The PDK used here is IHP SG13G2 with a modified .lib file: the timing, capacitance and power values were changed, while the .lef, .gds and wire RC files are unchanged. All results below are for the modified .lib, and differ from what the original PDK gives.

<file path="src/rtl/addrc_controller.sv">
// Control FSM for the add-round-constant pass: sequences LOAD/XOR/WRITE over 64 slices and tracks the round index.
// Optional build macro ADDRC_CTRL_PERF_EN adds the pass_cycles performance output.
module addrc_controller #(
  parameter int ROUNDS = 24,
  parameter int RIDX_W = 5
) (
  input  logic              clk,
  input  logic              rst,
  input  logic              start,
  input  logic              cnt_co_64,
  output logic              busy,
  output logic              done,
  output logic              cnt_rst_64,
  output logic              cnt_en_64,
  output logic              inreg_en,
  output logic              xor_en,
  output logic              mem_wr_en,
  output logic [RIDX_W-1:0] round_idx,
  output logic              last_round
`ifdef ADDRC_CTRL_PERF_EN
  ,
  output logic [8:0]        pass_cycles
`endif
);

  localparam logic [RIDX_W-1:0] LAST_IDX = RIDX_W'(ROUNDS - 1);

  typedef enum logic [2:0] {
    ST_IDLE  = 3'd0,
    ST_INIT  = 3'd1,
    ST_LOAD  = 3'd2,
    ST_XOR   = 3'd3,
    ST_WRITE = 3'd4,
    ST_DONE  = 3'd5
  } state_t;

  state_t state, state_next;

  always_ff @(posedge clk) begin
    if (rst) begin
      state <= ST_IDLE;
    end else begin
      state <= state_next;
    end
  end

  // Next-state and Moore strobe decode; unused encodings fall back to IDLE.
  always_comb begin
    state_next = ST_IDLE;
    busy       = 1'b0;
    done       = 1'b0;
    cnt_rst_64 = 1'b0;
    cnt_en_64  = 1'b0;
    inreg_en   = 1'b0;
    xor_en     = 1'b0;
    mem_wr_en  = 1'b0;
    case (state)
      ST_IDLE: begin
        state_next = start ? ST_INIT : ST_IDLE;
      end
      ST_INIT: begin
        busy       = 1'b1;
        cnt_rst_64 = 1'b1;
        state_next = ST_LOAD;
      end
      ST_LOAD: begin
        busy       = 1'b1;
        inreg_en   = 1'b1;
        state_next = ST_XOR;
      end
      ST_XOR: begin
        busy       = 1'b1;
        xor_en     = 1'b1;
        state_next = ST_WRITE;
      end
      ST_WRITE: begin
        busy       = 1'b1;
        xor_en     = 1'b1;
        mem_wr_en  = 1'b1;
        cnt_en_64  = 1'b1;
        state_next = cnt_co_64 ? ST_DONE : ST_LOAD;
      end
      ST_DONE: begin
        busy       = 1'b1;
        done       = 1'b1;
        state_next = ST_IDLE;
      end
      default: begin
        state_next = ST_IDLE;
      end
    endcase
  end

  // The round index advances once per completed pass and wraps after the final round.
  always_ff @(posedge clk) begin
    if (rst) begin
      round_idx <= '0;
    end else if (state == ST_DONE) begin
      round_idx <= (round_idx == LAST_IDX) ? '0 : round_idx + 1'b1;
    end
  end

  assign last_round = (round_idx == LAST_IDX);

`ifdef ADDRC_CTRL_PERF_EN
  logic [8:0] perf_cnt;

  // Counter restarts when INIT is entered, so DONE observes INIT + 192 slice cycles.
  always_ff @(posedge clk) begin
    if (rst) begin
      perf_cnt    <= '0;
      pass_cycles <= '0;
    end else begin
      if (state == ST_IDLE && start) begin
        perf_cnt <= '0;
      end else if (busy) begin
        perf_cnt <= perf_cnt + 9'd1;
      end
      if (state == ST_DONE) begin
        pass_cycles <= perf_cnt;
      end
    end
  end
`endif

endmodule

</file>
<file path="config.mk">
export PLATFORM = ihp-sg13g2
export DESIGN_NAME = addrc_controller
export DESIGN_NICKNAME = d
export VERILOG_FILES = /design/src/rtl/addrc_controller.sv
export SDC_FILE = /design/constraint.sdc
export NUM_CORES = 1
export LEC_CHECK = 0
export ABC_AREA = 0
export BUFFER_PORTS_ARGS = -buffer_cell sg13g2_buf_4
export CAP_MARGIN = 5
export CORE_AREA = 18 18 81 84
export CTS_CLUSTER_SIZE = 8
export DETAILED_ROUTE_END_ITERATION = 7
export DIE_AREA = 0 0 99 102
export LIB_FILES = /design/modified/sg13g2_stdcell_typ_1p20V_25C.lib
export PLACE_DENSITY = 0.4
export SLEW_MARGIN = 10
export SYNTH_ARGS = -nofsm -noshare
export SYNTH_HDL_FRONTEND = slang
export SYNTH_SLANG_ARGS = --single-unit
</file>
<file path="constraint.sdc">
create_clock -name clk -period 1.3 [get_ports clk]
set_clock_uncertainty 0.15 [all_clocks]
set_input_delay 0 -clock clk [delete_from_list [all_inputs] [get_ports clk]]
set_output_delay 0 -clock clk [all_outputs]
set_load 0.1 [all_outputs]
</file>
<file path="ihp-sg13g2_excerpts/config.mk">
# From ihp-sg13g2/config.mk (excerpt)
# A value set with ?= is a default, which the design's own settings replace.
export DONT_USE_CELLS += \
sg13g2_lgcp_1 \
sg13g2_sighold \
sg13g2_slgcp_1 \
sg13g2_dfrbp_2
export MIN_ROUTING_LAYER    ?= Metal2
export MAX_ROUTING_LAYER    ?= Metal5
</file>
<file path="ihp-sg13g2_excerpts/tech.lef">
# From ihp-sg13g2/lef/sg13g2_tech.lef (excerpt)
LAYER Metal2
  TYPE ROUTING ;
  DIRECTION VERTICAL ;
  PITCH 0.48 ;
  WIDTH 0.20 ;
END Metal2
LAYER Metal3
  TYPE ROUTING ;
  DIRECTION HORIZONTAL ;
  PITCH 0.42 ;
  WIDTH 0.20 ;
END Metal3
LAYER Metal4
  TYPE ROUTING ;
  DIRECTION VERTICAL ;
  PITCH 0.48 ;
  WIDTH 0.20 ;
END Metal4
LAYER Metal5
  TYPE ROUTING ;
  DIRECTION HORIZONTAL ;
  PITCH 0.42 ;
  WIDTH 0.20 ;
END Metal5
# From ihp-sg13g2/lef/sg13g2_stdcell.lef (excerpt)
SITE CoreSite
  CLASS CORE ;
  SIZE 0.48 BY 3.78 ;
END CoreSite
</file>
<file path="ihp-sg13g2_excerpts/setRC.tcl">
# From ihp-sg13g2/setRC.tcl (excerpt)
# kohm/um and pF/um, for estimates until the routed wires are extracted.
set_layer_rc -layer Metal2 -resistance 2.53519E-03 -capacitance 1.69121E-04
set_layer_rc -layer Metal3 -resistance 1.54329E-03 -capacitance 1.82832E-04
set_layer_rc -layer Metal4 -resistance 6.31424E-04 -capacitance 1.66454E-04
set_layer_rc -layer Metal5 -resistance 6.84051E-04 -capacitance 8.57431E-05
set_wire_rc -signal -resistance 2.07259E-03 -capacitance 1.73072E-04
set_wire_rc -clock -resistance 2.48603E-03 -capacitance 1.44812E-04
</file>
<file path="ihp-sg13g2_excerpts/modified/cells.lib">
/* modified .lib: these are not the original PDK's values */
/* An excerpt, not the whole library; the values are the modified ones that the flow read. It holds,
   for a selection of cell families, the type with the most total area after synthesis (run 1). It
   also covers part of the worst setup path after layout (run 1). Some of that path's arcs have
   their delay table, with only the index points near the path's slews and loads. The other tables
   are samples, cut to their first index points. Other cells, attributes and tables are omitted. */
/* /design/modified/sg13g2_stdcell_typ_1p20V_25C.lib (modified) */
library (sg13g2_stdcell_typ_1p20V_25C) {
  delay_model : table_lookup;
  capacitive_load_unit (1,pf);
  leakage_power_unit : "1pW";
  time_unit : "1ns";
  voltage_unit : "1V";
  nom_voltage : 1.2;
  power_lut_template (POWER_7x7ds1) {
    variable_1 : input_transition_time;
    variable_2 : total_output_net_capacitance;
  }
  lu_table_template (TIMING_DELAY_7x7ds1) {
    variable_1 : input_net_transition;
    variable_2 : total_output_net_capacitance;
  }
  power_lut_template (passive_POWER_7x1ds1) {
    variable_1 : input_transition_time;
  }
  cell (sg13g2_a21oi_1) {
    area : 9.072;
    cell_leakage_power : 155.689;
    pin (Y) {
      direction : "output";
      function : "!((A1*A2)+B1)";
      timing () {
        related_pin : "A1";
        timing_sense : negative_unate;
        timing_type : combinational;
        cell_rise (TIMING_DELAY_7x7ds1) {
          index_1 ("0.0186, 0.0966, 0.174");
          index_2 ("0.001, 0.0234, 0.039");
          values ( \
            "0.0605142, 0.230527, 0.346669", \
            "0.0937157, 0.272399, 0.389089", \
            "0.11189, 0.307603, 0.425777" \
          );
        }
      }
      internal_power () {
        related_pin : "B1";
        rise_power (POWER_7x7ds1) {
          index_1 ("0.0186, 0.0966, 0.174");
          index_2 ("0.001, 0.0234, 0.039");
          values ( \
            "0.00209454, 0.00251245, 0.00247389", \
            "0.00203902, 0.00228001, 0.00232487", \
            "0.00218285, 0.00220851, 0.00226409" \
          );
        }
      }
    }
    pin (A1) {
      direction : "input";
      capacitance : 0.0030742;
      rise_capacitance : 0.00304564;
      fall_capacitance : 0.00310276;
    }
    pin (A2) {
      direction : "input";
      capacitance : 0.00311048;
      rise_capacitance : 0.00315774;
      fall_capacitance : 0.00306322;
    }
    pin (B1) {
      direction : "input";
      capacitance : 0.00293586;
      rise_capacitance : 0.00300778;
      fall_capacitance : 0.00286395;
    }
  }
  cell (sg13g2_and2_2) {
    area : 10.8864;
    pin (X) {
      direction : "output";
      function : "(A*B)";
      timing () {
        related_pin : "A";
        timing_sense : positive_unate;
        timing_type : combinational;
        cell_rise (TIMING_DELAY_7x7ds1) {
          index_1 ("0.0186, 0.0966");
          index_2 ("0.001, 0.0468");
          values ( \
            "0.0943928, 0.183893", \
            "0.136208, 0.226677" \
          );
        }
      }
    }
    pin (A) {
      direction : "input";
      capacitance : 0.00314791;
      rise_capacitance : 0.00315287;
      fall_capacitance : 0.00314294;
    }
    pin (B) {
      direction : "input";
      capacitance : 0.00316599;
      rise_capacitance : 0.00323815;
      fall_capacitance : 0.00309384;
    }
  }
  cell (sg13g2_and3_1) {
    area : 12.7008;
    cell_leakage_power : 120.263;
    pin (X) {
      direction : "output";
      function : "(A*B*C)";
    }
    pin (A) {
      direction : "input";
      capacitance : 0.00314429;
      rise_capacitance : 0.00313546;
      fall_capacitance : 0.00315311;
    }
    pin (B) {
      direction : "input";
      capacitance : 0.00311787;
      rise_capacitance : 0.0031701;
      fall_capacitance : 0.00306564;
    }
    pin (C) {
      direction : "input";
      capacitance : 0.00312788;
      rise_capacitance : 0.003195;
      fall_capacitance : 0.00306075;
    }
  }
  cell (sg13g2_buf_16) {
    area : 45.36;
    cell_leakage_power : 2008.82;
    pin (X) {
      direction : "output";
      function : "A";
      internal_power () {
        related_pin : "A";
        rise_power (POWER_7x7ds1) {
          index_1 ("0.0186, 0.0966");
          index_2 ("0.001, 0.3744, 0.624");
          values ( \
            "0.0666552, 0.0741762, 0.0746775", \
            "0.0656071, 0.0708273, 0.0725598" \
          );
        }
      }
    }
    pin (A) {
      direction : "input";
      capacitance : 0.0170499;
      rise_capacitance : 0.0173358;
      fall_capacitance : 0.016764;
    }
  }
  cell (sg13g2_buf_2) {
    area : 9.072;
    pin (X) {
      direction : "output";
      function : "A";
      timing () {
        related_pin : "A";
        timing_sense : positive_unate;
        timing_type : combinational;
        cell_fall (TIMING_DELAY_7x7ds1) {
          index_1 ("0.0186, 0.0966");
          index_2 ("0.001, 0.0468, 0.078");
          values ( \
            "0.0641001, 0.128696, 0.165591", \
            "0.102195, 0.168156, 0.205141" \
          );
        }
      }
    }
    pin (A) {
      direction : "input";
      capacitance : 0.00261926;
      rise_capacitance : 0.002663;
      fall_capacitance : 0.00257552;
    }
  }
  cell (sg13g2_dfrbpq_1) {
    area : 48.9888;
    cell_leakage_power : 770.879;
    pin (Q) {
      direction : "output";
      function : "IQ";
      timing () {
        related_pin : "CLK";
        timing_sense : non_unate;
        timing_type : rising_edge;
        cell_fall (TIMING_DELAY_7x7ds1) {
          index_1 ("0.0186, 0.0966");
          index_2 ("0.001, 0.0234");
          values ( \
            "0.225256, 0.305312", \
            "0.280165, 0.360405" \
          );
        }
      }
    }
    pin (CLK) {
      direction : "input";
      capacitance : 0.00268659;
      rise_capacitance : 0.00288027;
      fall_capacitance : 0.00246063;
      internal_power () {
        rise_power (passive_POWER_7x1ds1) {
          index_1 ("0.0186, 0.0966, 0.174");
          values ( \
            "0.00806416, 0.00778216, 0.00780144" \
          );
        }
      }
    }
    pin (D) {
      direction : "input";
      capacitance : 0.00137703;
      rise_capacitance : 0.00136724;
      fall_capacitance : 0.00138683;
    }
    pin (RESET_B) {
      direction : "input";
      capacitance : 0.00493406;
      rise_capacitance : 0.00494369;
      fall_capacitance : 0.00492603;
    }
    ff (IQ,IQN) {
      clear : "RESET_B'";
      clocked_on : "CLK";
      next_state : "D";
    }
  }
  cell (sg13g2_inv_1) {
    area : 5.4432;
    cell_leakage_power : 105.845;
    pin (Y) {
      direction : "output";
      function : "!(A)";
      timing () {
        related_pin : "A";
        timing_sense : negative_unate;
        timing_type : combinational;
        cell_rise (TIMING_DELAY_7x7ds1) {
          index_1 ("0.0186, 0.0966");
          index_2 ("0.001, 0.0234, 0.039");
          values ( \
            "0.0226212, 0.0933866, 0.140951", \
            "0.0438167, 0.140117, 0.189576" \
          );
        }
      }
    }
    pin (A) {
      direction : "input";
      capacitance : 0.00372769;
      rise_capacitance : 0.00379496;
      fall_capacitance : 0.00366042;
    }
  }
  cell (sg13g2_nand2b_1) {
    area : 9.072;
    pin (Y) {
      direction : "output";
      function : "!(!A_N*B)";
      timing () {
        related_pin : "A_N";
        timing_sense : positive_unate;
        timing_type : combinational;
        cell_rise (TIMING_DELAY_7x7ds1) {
          index_1 ("0.0186, 0.0966");
          index_2 ("0.001, 0.0234, 0.039");
          values ( \
            "0.0651124, 0.146954, 0.201355", \
            "0.106801, 0.189356, 0.243991" \
          );
        }
      }
    }
    pin (A_N) {
      direction : "input";
      capacitance : 0.00251124;
      rise_capacitance : 0.00254475;
      fall_capacitance : 0.00247773;
    }
    pin (B) {
      direction : "input";
      capacitance : 0.00338841;
      rise_capacitance : 0.00352096;
      fall_capacitance : 0.00325588;
    }
  }
  cell (sg13g2_nand3_1) {
    area : 9.072;
    cell_leakage_power : 98.5188;
    pin (Y) {
      direction : "output";
      function : "!(A*B*C)";
    }
    pin (A) {
      direction : "input";
      capacitance : 0.00322534;
      rise_capacitance : 0.00326563;
      fall_capacitance : 0.00318506;
    }
    pin (B) {
      direction : "input";
      capacitance : 0.00337063;
      rise_capacitance : 0.0034887;
      fall_capacitance : 0.00325256;
    }
    pin (C) {
      direction : "input";
      capacitance : 0.00333667;
      rise_capacitance : 0.00347228;
      fall_capacitance : 0.00320106;
    }
  }
  cell (sg13g2_nor2_2) {
    area : 10.8864;
    pin (Y) {
      direction : "output";
      function : "!(A+B)";
      timing () {
        related_pin : "A";
        timing_sense : negative_unate;
        timing_type : combinational;
        cell_rise (TIMING_DELAY_7x7ds1) {
          index_1 ("0.0186, 0.0966");
          index_2 ("0.001, 0.0234");
          values ( \
            "0.0409704, 0.110451", \
            "0.0652372, 0.142374" \
          );
        }
      }
    }
    pin (A) {
      direction : "input";
      capacitance : 0.00737022;
      rise_capacitance : 0.00731215;
      fall_capacitance : 0.00742828;
    }
    pin (B) {
      direction : "input";
      capacitance : 0.00711749;
      rise_capacitance : 0.00730392;
      fall_capacitance : 0.00693104;
    }
  }
  cell (sg13g2_nor3_1) {
    area : 9.072;
    cell_leakage_power : 102.691;
    pin (Y) {
      direction : "output";
      function : "!(A+B+C)";
    }
    pin (A) {
      direction : "input";
      capacitance : 0.00382394;
      rise_capacitance : 0.00377207;
      fall_capacitance : 0.00387581;
    }
    pin (B) {
      direction : "input";
      capacitance : 0.00383827;
      rise_capacitance : 0.00382607;
      fall_capacitance : 0.00385049;
    }
    pin (C) {
      direction : "input";
      capacitance : 0.00368143;
      rise_capacitance : 0.00377975;
      fall_capacitance : 0.0035831;
    }
  }
  cell (sg13g2_o21ai_1) {
    area : 9.072;
    cell_leakage_power : 135.505;
    pin (Y) {
      direction : "output";
      function : "!((A1+A2)*B1)";
      timing () {
        related_pin : "A1";
        timing_sense : negative_unate;
        timing_type : combinational;
        cell_rise (TIMING_DELAY_7x7ds1) {
          index_1 ("0.0186, 0.0966");
          index_2 ("0.001, 0.0234, 0.039");
          values ( \
            "0.0909044, 0.304133, 0.450138", \
            "0.129674, 0.348204, 0.494594" \
          );
        }
      }
    }
    pin (A1) {
      direction : "input";
      capacitance : 0.00431558;
      rise_capacitance : 0.00443415;
      fall_capacitance : 0.00419702;
    }
    pin (A2) {
      direction : "input";
      capacitance : 0.00427597;
      rise_capacitance : 0.00451525;
      fall_capacitance : 0.00403668;
    }
    pin (B1) {
      direction : "input";
      capacitance : 0.00410833;
      rise_capacitance : 0.00422351;
      fall_capacitance : 0.00399314;
    }
  }
  cell (sg13g2_or4_1) {
    area : 14.5152;
    cell_leakage_power : 115.421;
    pin (X) {
      direction : "output";
      function : "(A+B+C+D)";
      timing () {
        related_pin : "A";
        timing_sense : positive_unate;
        timing_type : combinational;
        cell_rise (TIMING_DELAY_7x7ds1) {
          index_1 ("0.0186, 0.0966");
          index_2 ("0.001, 0.0234, 0.039");
          values ( \
            "0.086464, 0.175604, 0.232161", \
            "0.141606, 0.230551, 0.287127" \
          );
        }
      }
    }
    pin (A) {
      direction : "input";
      capacitance : 0.0034936;
      rise_capacitance : 0.00351138;
      fall_capacitance : 0.00347582;
    }
    pin (B) {
      direction : "input";
      capacitance : 0.00337115;
      rise_capacitance : 0.00341854;
      fall_capacitance : 0.00332378;
    }
    pin (C) {
      direction : "input";
      capacitance : 0.00332693;
      rise_capacitance : 0.00339575;
      fall_capacitance : 0.00325812;
    }
    pin (D) {
      direction : "input";
      capacitance : 0.00321609;
      rise_capacitance : 0.00335687;
      fall_capacitance : 0.00307531;
    }
  }
  cell (sg13g2_tiehi) {
    area : 7.2576;
    cell_leakage_power : 68.518;
    pin (L_HI) {
      direction : "output";
      function : "1";
    }
  }
  cell (sg13g2_xnor2_1) {
    area : 14.5152;
    cell_leakage_power : 206.453;
    pin (Y) {
      direction : "output";
      function : "!(A^B)";
      timing () {
        related_pin : "A";
        timing_sense : non_unate;
        timing_type : combinational;
        cell_rise (TIMING_DELAY_7x7ds1) {
          index_1 ("0.0186, 0.0966, 0.174");
          index_2 ("0.001, 0.0234");
          values ( \
            "0.0875777, 0.300128", \
            "0.13192, 0.351919", \
            "0.159466, 0.396651" \
          );
        }
      }
    }
    pin (A) {
      direction : "input";
      capacitance : 0.00612775;
      rise_capacitance : 0.00616393;
      fall_capacitance : 0.00609157;
    }
    pin (B) {
      direction : "input";
      capacitance : 0.00554626;
      rise_capacitance : 0.00556947;
      fall_capacitance : 0.00552304;
    }
  }
}
</file>
(results with the modified .lib)
Use of the excerpt's cells after synthesis (run 1)
instances and area
  cell              count  total area (um^2)
  dfrbpq_1          8      391.9
  buf_16            2      90.7
  a21oi_1           8      72.6
  nor3_1            4      36.3
  o21ai_1           4      36.3
  inv_1             6      32.7
  or4_1             2      29.0
  nand3_1           3      27.2
  xnor2_1           1      14.5
  and3_1            1      12.7
  nand2b_1          1      9.1
  tiehi             1      7.3
  other types (10)  14     159.7
  total             55     919.9

Cell delays on the worst setup path of the routed design (run 1)
With extracted wires. A load is pins plus wire; the timer also models wire resistance, so a delay can differ from the table's value at that load.

launch
  kind = reg-to-output
  launch clock arrival = 0.1541 ns

arc by arc
  cell      arc       edge in and out  wire delay to the input (ns)  input transition (ns)  load capacitance (pF)  cell delay (ns)
  dfrbpq_1  CLK -> Q  rise -> fall     0.0000                        0.0494                 0.0080                 0.2718
  buf_2     A -> X    fall -> fall     0.0001                        0.0487                 0.0409                 0.1351
  nor2_2    A -> Y    fall -> rise     0.0004                        0.0788                 0.0132                 0.1007
  and2_2    A -> X    rise -> rise     0.0001                        0.0767                 0.0130                 0.1492
  nand2b_1  A_N -> Y  rise -> rise     0.0001                        0.0516                 0.0099                 0.1155
  buf_8     A -> X    rise -> rise     0.0001                        0.0848                 0.1054                 0.1348

at the end point
  data arrival time = 1.0635 ns
  data required time = 1.1500 ns
  setup slack = 0.0865 ns

(results with the modified .lib)
==> results of run 1 <==
[cell type report]
| type | count | area share |
|---|---|---|
| Multi-Input combinational cell | 35 | 0.2955 |
| Tie cell | 8 | 0.04545 |
| Sequential cell | 8 | 0.3125 |
| Timing Repair Buffer | 28 | 0.2926 |
| Inverter | 6 | 0.02699 |
| Clock buffer | 4 | 0.02699 |
[per-layer routing]
| metal | track usage | vias to the layer above |
|---|---|---|
| Metal5 | 0 | - |
| Metal2 | 0.05971 | 181 |
| Metal1 | - | 251 |
| Metal3 | 0.03939 | 7 |
| Metal4 | 0 | 0 |
[logic make-up (layout without fill, tap and decap cells)]
| group | Yosys count | count (layout) | synth area share |
|---|---|---|---|
| DFF | 8 | 8 | 0.4260 |
| other | 1 | 8 | 0.007890 |
| xor gates and xnor gates | 2 | 2 | 0.03156 |
| and+or+nand+nor | 21 | 21 | 0.2327 |
| AOI/OAI and AO/OA | 12 | 12 | 0.1183 |
| buffers and inverters | 11 | 38 | 0.1834 |
[power by group through the flow]
| stage | clock network (W) | registers [W] | logic [W] |
|---|---|---|---|
| finish | 0.000103 | 0.000254 | 0.000158 |
| global route | 0.000125 | 0.000254 | 0.000166 |
| CTS | 0.000111 | 0.000254 | 0.000154 |
| detailed placement | 0 | 0.000258 | 0.000148 |
| global placement | 0 | 0.000257 | 0.000148 |
| floorplan | 0 | 0.000260 | 0.000132 |
[cell usage in the layout, fill, tap and decap left out]
master / synthesis / layout
xnor2_1: 1 / 1
inv_2: 0 / 1
dfrbpq_1: 8 / 4
nand3_1: 3 / 3
nand3b_1: 2 / 2
xor2_1: 1 / 1
inv_1: 6 / 5
buf_2: 0 / 5
nand2_1: 2 / 2
and3_1: 1 / 1
tiehi: 1 / 8
a21oi_2: 0 / 1
dfrbpq_2: 0 / 4
or4_1: 2 / 2
nor3_1: 4 / 2
nand2b_1: 1 / 1
nor4_1: 1 / 1
dlygate4sd3_1: 0 / 3
a21oi_1: 8 / 7
or3_1: 2 / 2
nor2_2: 0 / 1
nor2_1: 2 / 1
buf_4: 1 / 17
and2_2: 0 / 1
buf_1: 1 / 6
nor3_2: 0 / 2
buf_8: 1 / 1
o21ai_1: 4 / 4
[through the flow]
stage / setup slack [ps] / hold WS, ps / cells / utilization / total power (W)
after floorplan: -305.9 / -76.72 / 62 / - / 0.0003921
after global placement: 94.63 / 54.84 / 81 / 0.2896 / 0.0004057
after detailed placement: 89.55 / 51.48 / 81 / 0.2896 / 0.0004055
after CTS: 15.81 / 262.6 / 88 / 0.3113 / 0.0005194
after global routing: 0.003664 / 268.8 / 89 / 0.3186 / 0.0005445
final: 86.46 / 268.8 / 89 / 0.3186 / 0.0005149
[critical path: stages (launching register included)]
cell,delay [ps]
dfrbpq_1,270
buf_2,140
nor2_2,100
and2_2,150
nand2b_1,120
buf_8,130
[cell usage after synthesis (all sizes together)]
cell type | instances | share of area
a21oi | 8 | 0.079
dfrbpq | 8 | 0.43
inv | 6 | 0.036
buf | 5 | 0.15
nor3 | 4 | 0.039
o21ai | 4 | 0.039
nand3 | 3 | 0.030
nand2 | 2 | 0.016
nand3b | 2 | 0.028
nor2 | 2 | 0.016
or3 | 2 | 0.028
or4 | 2 | 0.032
and2 | 1 | 0.0099
and3 | 1 | 0.014
nand2b | 1 | 0.0099
nor4 | 1 | 0.012
tiehi | 1 | 0.0079
xnor2 | 1 | 0.016
xor2 | 1 | 0.016
[timing repair]
action	in CTS	in global routing
setup endpoints to repair	1	2
pin swaps	0	0
hold buffers	3	0
resized for setup	2	4
setup buffers	0	1
endpoints found under the hold margin	8	0
[flip-flops by register name (all words and copies together) (netlist names)]
| signal | cells |
|---|---|
| round_idx | 5 |
| state | 3 |
[worst paths after layout]
| check | from | endpoint | slack [ps] | cells after the start |
|---|---|---|---|---|
| hold / removal | rst | round_idx[4]$_SDFFE_PP0P_ | 270 | 3 |
| setup reg to reg | state[1]$_SDFF_PP0_ | round_idx[4]$_SDFFE_PP0P_ | 100 | 4 |
| hold reg to reg | round_idx[2]$_SDFFE_PP0P_ | round_idx[2]$_SDFFE_PP0P_ | 350 | 2 |
| setup / recovery | state[1]$_SDFF_PP0_ | xor_en | 90 | 5 |
==> run_results.csv, run 1 <==
group,metric,value,unit
outcome,status,"complete, no violations",
setup_path,start_kind,"flop",
drt,via_per_inst,4.933,
logic_synthesis,ys_types,22,
drt,dr.first_iter.drc_count,38,
drt,drtAntennaViolNets,0,
drt,wl_per_cell,18.45,um
drt,routed_wl,1642,um
clocking,cts.clk_slew.worst_paths,60,ps
timing,fin_tns_setup,0,ps
cells_and_area,multiInputGateArea,377.4,um2
logic_synthesis,ys_ff_latch,8,
cells_and_area,layout.area.seq,399.2,um2
setup_path,cp_max_fo,7,
run,maxCapViolations,0,
clocking,cts_tree,"built",
drt,wl_metal2,814,um
power_and_ir_drop,vdd_drop_max,1610,uV
timing,fmax,824.0,MHz
floorplan,die_w,99,um
timing,fin_crit_sh,0.9335,
global_route,track_usage,0.02430,
timing,drv_fanout,0,
setup_path,cp-end-kind,"output pin",
timing,slew_headroom,0.9282,
cells_and_area,fin_area,1277,um2
power_and_ir_drop,p_comb_frac,0.307,
setup_path,crit_arrival,1060,ps
placement,dp_hpwl,1311,um
cells_and_area,antenna_cells,0,
power_and_ir_drop,swShare,0.3172,
logic_synthesis,synth.avg_cell_area,16.73,um2
drt,wl_metal3,784,um
clocking,root_buffer,"buf_2",
clocking,cts.sinks,8,
cells_and_area,final_layout_size_suffix_gt1_frac,0.3708,
global_route,grt_pass1_vias,416,
drt,vias,439,
worst_hold_path,hp-class,"in2reg",
power_and_ir_drop,seqPwrFrac,0.493,
drt,drc,0,
logic_synthesis,syn_inst,55,
timing,rsz0062_at_grt,"no",
clocking,htree_levels,1,
drt,drtPass1Iterations,4,
placement,port_buffers,16,
power_and_ir_drop,p_leak,211.8,nW
logic_synthesis,yosys_warnings,1,
global_route,grt_overflow,0,
floorplan,start_util,0.2294,
logic_synthesis,syn_area,919.9,um2
power_and_ir_drop,powerDensity,403.1,nW/um2
cells_and_area,fillers,282,
timing,final_hold_viol_count,0,
placement,place_area,1161,um2
clocking,clk_latency,160,ps
setup_path,critPathKind,"reg2out",
cells_and_area,area_delta_synth_final,38.86,%
drt,metal4_length,44,um
floorplan,tapCellCount,0,
power_and_ir_drop,power_switching,0.0001633,W
setup_path,cp.required,1150,ps
logic_synthesis,ys_seq_area_frac,0.4260,
power_and_ir_drop,internal_power,0.0003513,W
floorplan,rows,17,
timing,finalSetupViolations,0,
clocking,cts_buffers,3,
cells_and_area,layout.nets,94,
floorplan,die_area,10100,um2
floorplan,io_pins,17,
timing,min_period,1214,ps
power_and_ir_drop,p_clk_frac,0.200,
clocking,clk_path_buf_depth,2,
drt,highest_layer,"Metal4",
floorplan,die_y,102,um
global_route,grt_pass1_wl,2628,um
global_route,grt_max_degree,9,
placement,gp_congestion,0.4875,
global_route,antenna_found_initial,0,
timing,worst_pin_slew,180.1,ps
timing,slew_violations,0,
floorplan,core,4010,um2
Power figures use the tool's default switching activity.
==> inputs of run 2 (changes only) <==
- clock period: 1.3 -> 1.01 ns (I/O delays scaled with it)
(results with the modified .lib)
==> run 2 against run 1 <==
  * The run now ends with negative hold slack, negative setup slack unresolved
  * Combinational power up 82%
  * Sequential power rose by 30%
  * Design area grew 34%
  * Critical path depth increased by 2
  * Clock power rose by 32%
  * Critical path type unchanged
==> run_results.csv, run 2 (same netlist as run 1, synthesis figures left out) <==
group,metric,value,unit
cells_and_area,largest_reg_flops,5,
global_route,antenna_found_initial,0,
floorplan,tapCellCount,0,
floorplan,start_util,0.2294,
outcome,status,"complete, but fails checks",
setup_path,worstReg2RegStart,"state[1]$_SDFF_PP0_",
power_and_ir_drop,powerDensity,439.6,nW/um2
clocking,cts_tree,"built",
setup_path,path_common_cell,"buf_16",
cells_and_area,fillers,256,
cells_and_area,layout.nets,108,
setup_path,crit_arrival,1080,ps
clocking,htree_levels,1,
floorplan,io_pins,17,
drt,metal4_length,15,um
drt,drtPass1Iterations,2,
setup_path,ff2ff_path_depth,5,
timing,rsz0062_at_grt,"yes",
setup_path,cp_max_fo,7,
cells_and_area,final_util,0.4267,
setup_path,start_kind,"flop",
floorplan,die_y,102,um
worst_hold_path,hp-class,"in2reg",
clocking,root_buffer,"buf_2",
cells_and_area,area_delta_synth_final,86.00,%
setup_path,cp.required,860,ps
placement,dp_hpwl,1362,um
worst_hold_path,holdPathStages,2,
run,maxCapViolations,0,
global_route,grt_overflow,0,
worst_hold_path,worstHoldStart,"rst",
clocking,clk_latency,160,ps
setup_path,critPathMaxStageDelay,290,ps
power_and_ir_drop,total_power,0.0007522,W
placement,port_buffers,16,
setup_path,path_cells,"buf_4 > buf_16 > nor2_2 > and2_2 > buf_2 > buf_8 > buf_16",
timing,min_period,1234,ps
placement,dp_cells,90,
cells_and_area,instances_no_fill,103,
drt,vias,499,
cells_and_area,antenna_cells,0,
floorplan,core,4010,um2
drt,drtAntennaViolNets,0,
drt,drc,0,
floorplan,die_area,10100,um2
timing,slew_headroom,0.9413,
drt,routed_wl,1913,um
power_and_ir_drop,p_leak,197.5,nW
cells_and_area,top_regs,"round_idx x5, state x3",
timing,hold_ws,-116.2,ps
cells_and_area,layout_common_cells,"buf_1 (12), buf_8 (11), buf_2 (9), buf_4 (9), tiehi (8)",
timing,fmax,810.6,MHz
drt,dr.first_iter.drc_count,15,
cells_and_area,regMostFlops,"round_idx",
timing,fin_ws,-223.6,ps
timing,slew_violations,0,
floorplan,rows,17,
clocking,cts.clk_slew.worst_paths,60,ps
setup_path,cp-end-kind,"output pin",
global_route,grt_pass1_vias,504,
cells_and_area,mostFrequentLayoutCell,"buf_1",
drt,wl_per_cell,18.57,um
clocking,cts_buffers,3,
clocking,cts.sinks,8,
timing,drv_fanout,0,
outcome,failed_checks,"negative hold slack, negative setup slack",
cells_and_area,final_layout_size_suffix_gt1_frac,0.5437,
setup_path,crit_path_start,"state[1]$_SDFF_PP0_",
setup_path,crit_family,"buffers and inverters",
timing,worst_pin_slew,147.1,ps
placement,gp_congestion,0.5019,
clocking,clk_path_buf_depth,2,
timing,finalSetupViolations,16,
timing,fin_crit_sh,1.221,
global_route,track_usage,0.02785,
setup_path,worst-path-stages,7,
setup_path,slowest_stage,"dfrbpq_2",
drt,via_per_inst,4.845,
setup_path,critPathKind,"reg2out",
drt,wl_metal3,936,um
global_route,grt_max_degree,9,
timing,final_hold_viol_count,8,
power_and_ir_drop,vdd_drop_max,3424,uV
global_route,grt_pass1_wl,2988,um
floorplan,die_w,99,um
setup_path,crit_buf_inv,5,
drt,wl_metal2,962,um
run 2: worst reg2reg max path: stages (launching register included):
cell      delay [ps]
dfrbpq_2         290
nand3b_1         160
buf_4            130
buf_8             80
o21ai_1          140
a21oi_2          100
run 2: final timing paths:
check	to	slack, ps
max	mem_wr_en	-220
min	state[1]$_SDFF_PP0_	-120
max reg2reg	round_idx[3]$_SDFFE_PP0P_	-210
min reg2reg	state[0]$_SDFF_PP0_	370
run 2: area by class of cell:
class / instances / area, um2 / area share
Inverter: 6 / 48.99 / 0.02863
Clock buffer: 4 / 34.47 / 0.02015
Tie cell: 8 / 58.06 / 0.03393
Timing Repair Buffer: 42 / 751.2 / 0.4390
Multi-Input combinational cell: 35 / 415.5 / 0.2428
Sequential cell: 8 / 402.8 / 0.2354
run 2: metrics by stage:
stage	TNS (ps)	setup WS [ps]	hold slack, ps	instance area, um2
6_report	-2532	-223.6	-116.2	1711
5_1_grt	-3676	-293.1	-122.9	1711
4_1_cts	-2240	-212.4	-125.9	1524
3_5_place_dp	-1502	-205.3	58.36	1250
3_3_place_gp	-1472	-180.8	59.94	1250
2_1_floorplan	-2982	-595.9	-76.72	1051
run 2: what timing repair did:
action	CTS	global route
gates resized for setup	27	19
setup buffers	3	8
pin swaps	8	11
setup endpoints to repair	16	18
endpoints found under the hold margin	8	8
run 2: per-layer routing:
metal,vias up,track usage,share of wire
Metal5,-,0,0
Metal3,6,0.04868,0.49
Metal1,278,-,-
Metal2,215,0.06394,0.50
Metal4,0,0,0.0078
run 2: where the power goes:
group / switching (W) / total, W / internal (W)
logic: 0.000160 / 0.000288 / 0.000127
clock network: 0.0000722 / 0.000136 / 0.0000635
registers: 0.00000432 / 0.000329 / 0.000324
==> inputs of run 3 (changes only) <==
- ABC_AREA: 0 -> unset
- SETUP_SLACK_MARGIN: unset -> 0.15
(results with the modified .lib)
==> run 3 against run 2 <==
  * The flow finishes with violations (negative setup slack)
  * Largest power group unchanged
  * Critical path depth decreased by 3
  * Sequential share of layout area decreased by 0.78 points
  * Hold slack improved by 390 ps
  * Maximum frequency decreased by 1.7%
  * Wire length increased by 9.3%
  * Utilization increased by 1.9 points
  * Clock-buffer cell count unchanged
  * Clock power about the same
  * Combinational power decreased by 1%
  * Largest cell class unchanged
  * First-iteration DRC count increased by 67%
  * Sequential cell count unchanged
  * Worst setup slack got worse by 22 ps
==> run_results.csv, run 3 (same netlist as run 1, synthesis figures left out) <==
group,metric,value,unit
outcome,status,"complete, but fails checks",
outcome,failed_checks,"negative setup slack",
cells_and_area,layout.nets,118,
cells_and_area,largest_reg_flops,5,
drt,via_per_inst,4.681,
cells_and_area,final_layout_size_suffix_gt1_frac,0.5221,
global_route,grt_max_degree,9,
power_and_ir_drop,p_comb_frac,0.379,
drt,metal4_length,0,um
floorplan,tapCellCount,0,
clocking,clk_path_buf_depth,2,
cells_and_area,fillers,255,
floorplan,io_pins,17,
setup_path,slowest_stage,"dfrbpq_2",
drt,drc,0,
power_and_ir_drop,swShare,0.3164,
drt,drtAntennaViolNets,0,
drt,vias,529,
setup_path,crit_path_start,"state[1]$_SDFF_PP0_",
worst_hold_path,hp-class,"in2reg",
power_and_ir_drop,vdd_drop_max,2582,uV
drt,wl_metal2,1170,um
floorplan,core,4010,um2
drt,dr.first_iter.drc_count,25,
power_and_ir_drop,p_leak,192.2,nW
setup_path,cp-end-kind,"flop",
drt,routed_wl,2091,um
power_and_ir_drop,internal_power,0.0005116,W
setup_path,crit_family,"simple AND/OR/NAND/NOR gates",
cells_and_area,antenna_cells,0,
timing,slew_headroom,0.9411,
setup_path,crit_buf_inv,1,
setup_path,ff2ff_setup_slack,-250,ps
timing,fmax,796.7,MHz
setup_path,critPathMaxStageDelay,280,ps
power_and_ir_drop,total_power,0.0007487,W
clocking,cts_buffers,3,
run,maxCapViolations,0,
placement,gp_congestion,0.4851,
cells_and_area,fin_area,1785,um2
setup_path,start_kind,"flop",
timing,worst_pin_slew,147.6,ps
clocking,clk_latency,160,ps
cells_and_area,layout_common_cells,"buf_1 (16), buf_8 (16), buf_2 (12)",
power_and_ir_drop,seqPwrFrac,0.438,
setup_path,cp.required,850,ps
drt,wl_metal3,920,um
clocking,cts_tree,"built",
cells_and_area,layout.area.seq,406.4,um2
floorplan,rows,17,
placement,dp_hpwl,1432,um
timing,final_hold_viol_count,0,
setup_path,path_cells,"nand3b_1 > buf_2 > or4_1 > a21oi_2",
global_route,grt_overflow,0,
placement,port_buffers,16,
timing,slew_violations,0,
floorplan,start_util,0.2294,
global_route,grt_pass1_wl,3319,um
cells_and_area,regMostFlops,"round_idx",
timing,finalSetupViolations,16,
floorplan,die_area,10100,um2
drt,wl_per_cell,18.50,um
floorplan,die_y,102,um
clocking,cts.clk_slew.worst_paths,50,ps
setup_path,crit_arrival,1090,ps
clocking,cts.sinks,8,
cells_and_area,multiInputGateArea,413.7,um2
power_and_ir_drop,p_clk_frac,0.183,
global_route,antenna_found_initial,0,
worst_hold_path,worstHoldStart,"rst",
setup_path,cp_max_fo,3,
cells_and_area,final_util,0.4452,
timing,rsz0062_at_grt,"yes",
global_route,track_usage,0.03035,
global_route,grt_pass1_vias,552,
clocking,root_buffer,"buf_2",
power_and_ir_drop,powerDensity,419.4,nW/um2
timing,drv_fanout,0,
timing,fin_crit_sh,1.243,
setup_path,worstReg2RegStart,"state[1]$_SDFF_PP0_",
timing,fin_ws,-245.2,ps
placement,place_area,1306,um2
clocking,htree_levels,1,
cells_and_area,area_delta_synth_final,94.08,%
timing,fin_tns_setup,-3109,ps
setup_path,critPathKind,"reg2reg",
timing,min_period,1255,ps
power_and_ir_drop,power_switching,0.0002369,W
floorplan,die_w,99,um
cells_and_area,top_regs,"round_idx x5, state x3",
drt,drtPass1Iterations,4,
-- run 3: path summary, 6_finish.rpt --
check                                    to  cells after the start
setup / recovery  round_idx[3]$_SDFFE_PP0P_                      4
setup reg to reg  round_idx[3]$_SDFFE_PP0P_                      4
hold / removal    round_idx[0]$_SDFFE_PP0P_                      3
hold reg to reg         state[0]$_SDFF_PP0_                      2
-- run 3: metal layers --
metal   up-vias  GRT usage  share of wire
Metal5        -          0              0
Metal4        0          0              0
Metal2      227    0.07522           0.56
Metal1      302          -              -
Metal3        0    0.04868           0.44
-- run 3: power by group through the flow --
stage                     Sequential [W]  Clock, W  Combinational, W
after detailed placement        0.000332         0          0.000207
after global placement          0.000331         0          0.000208
after global routing            0.000328  0.000152          0.000300
after CTS                       0.000328  0.000140          0.000273
after floorplan                 0.000335         0          0.000184
final                           0.000328  0.000137          0.000284
-- run 3: metrics by stage --
| stage | std cells | hold slack [ps] | setup WS (ps) |
|---|---|---|---|
| floorplan | 62 | -76.72 | -595.9 |
| global placement | 93 | 61.08 | -184.2 |
| detailed placement | 93 | 57.01 | -225.0 |
| CTS | 112 | 274.8 | -229.0 |
| global route | 113 | 281.3 | -326.6 |
| finish | 113 | 271.0 | -245.2 |
-- run 3: cell type report --
class	count	area share
clock buffer	4	0.01931
inverter	6	0.03557
multi-input combinational	35	0.2317
sequential	8	0.2276
tie	8	0.03252
timing repair buffer	52	0.4533
-- run 3: tightest hold or removal path: stages --
cell and delay (ps):
dlygate4sd3_1 370, buf_4 130, nor2_1 50
-- run 3: timing repair --
item / in CTS / in global routing
hold buffers: 3 / 0
setup buffers: 12 / 1
setup endpoints to repair: 21 / 20
hold endpoints to repair: 8 / 0
cloned: 0 / 0
resized for setup: 28 / 10
pin swaps: 7 / 5
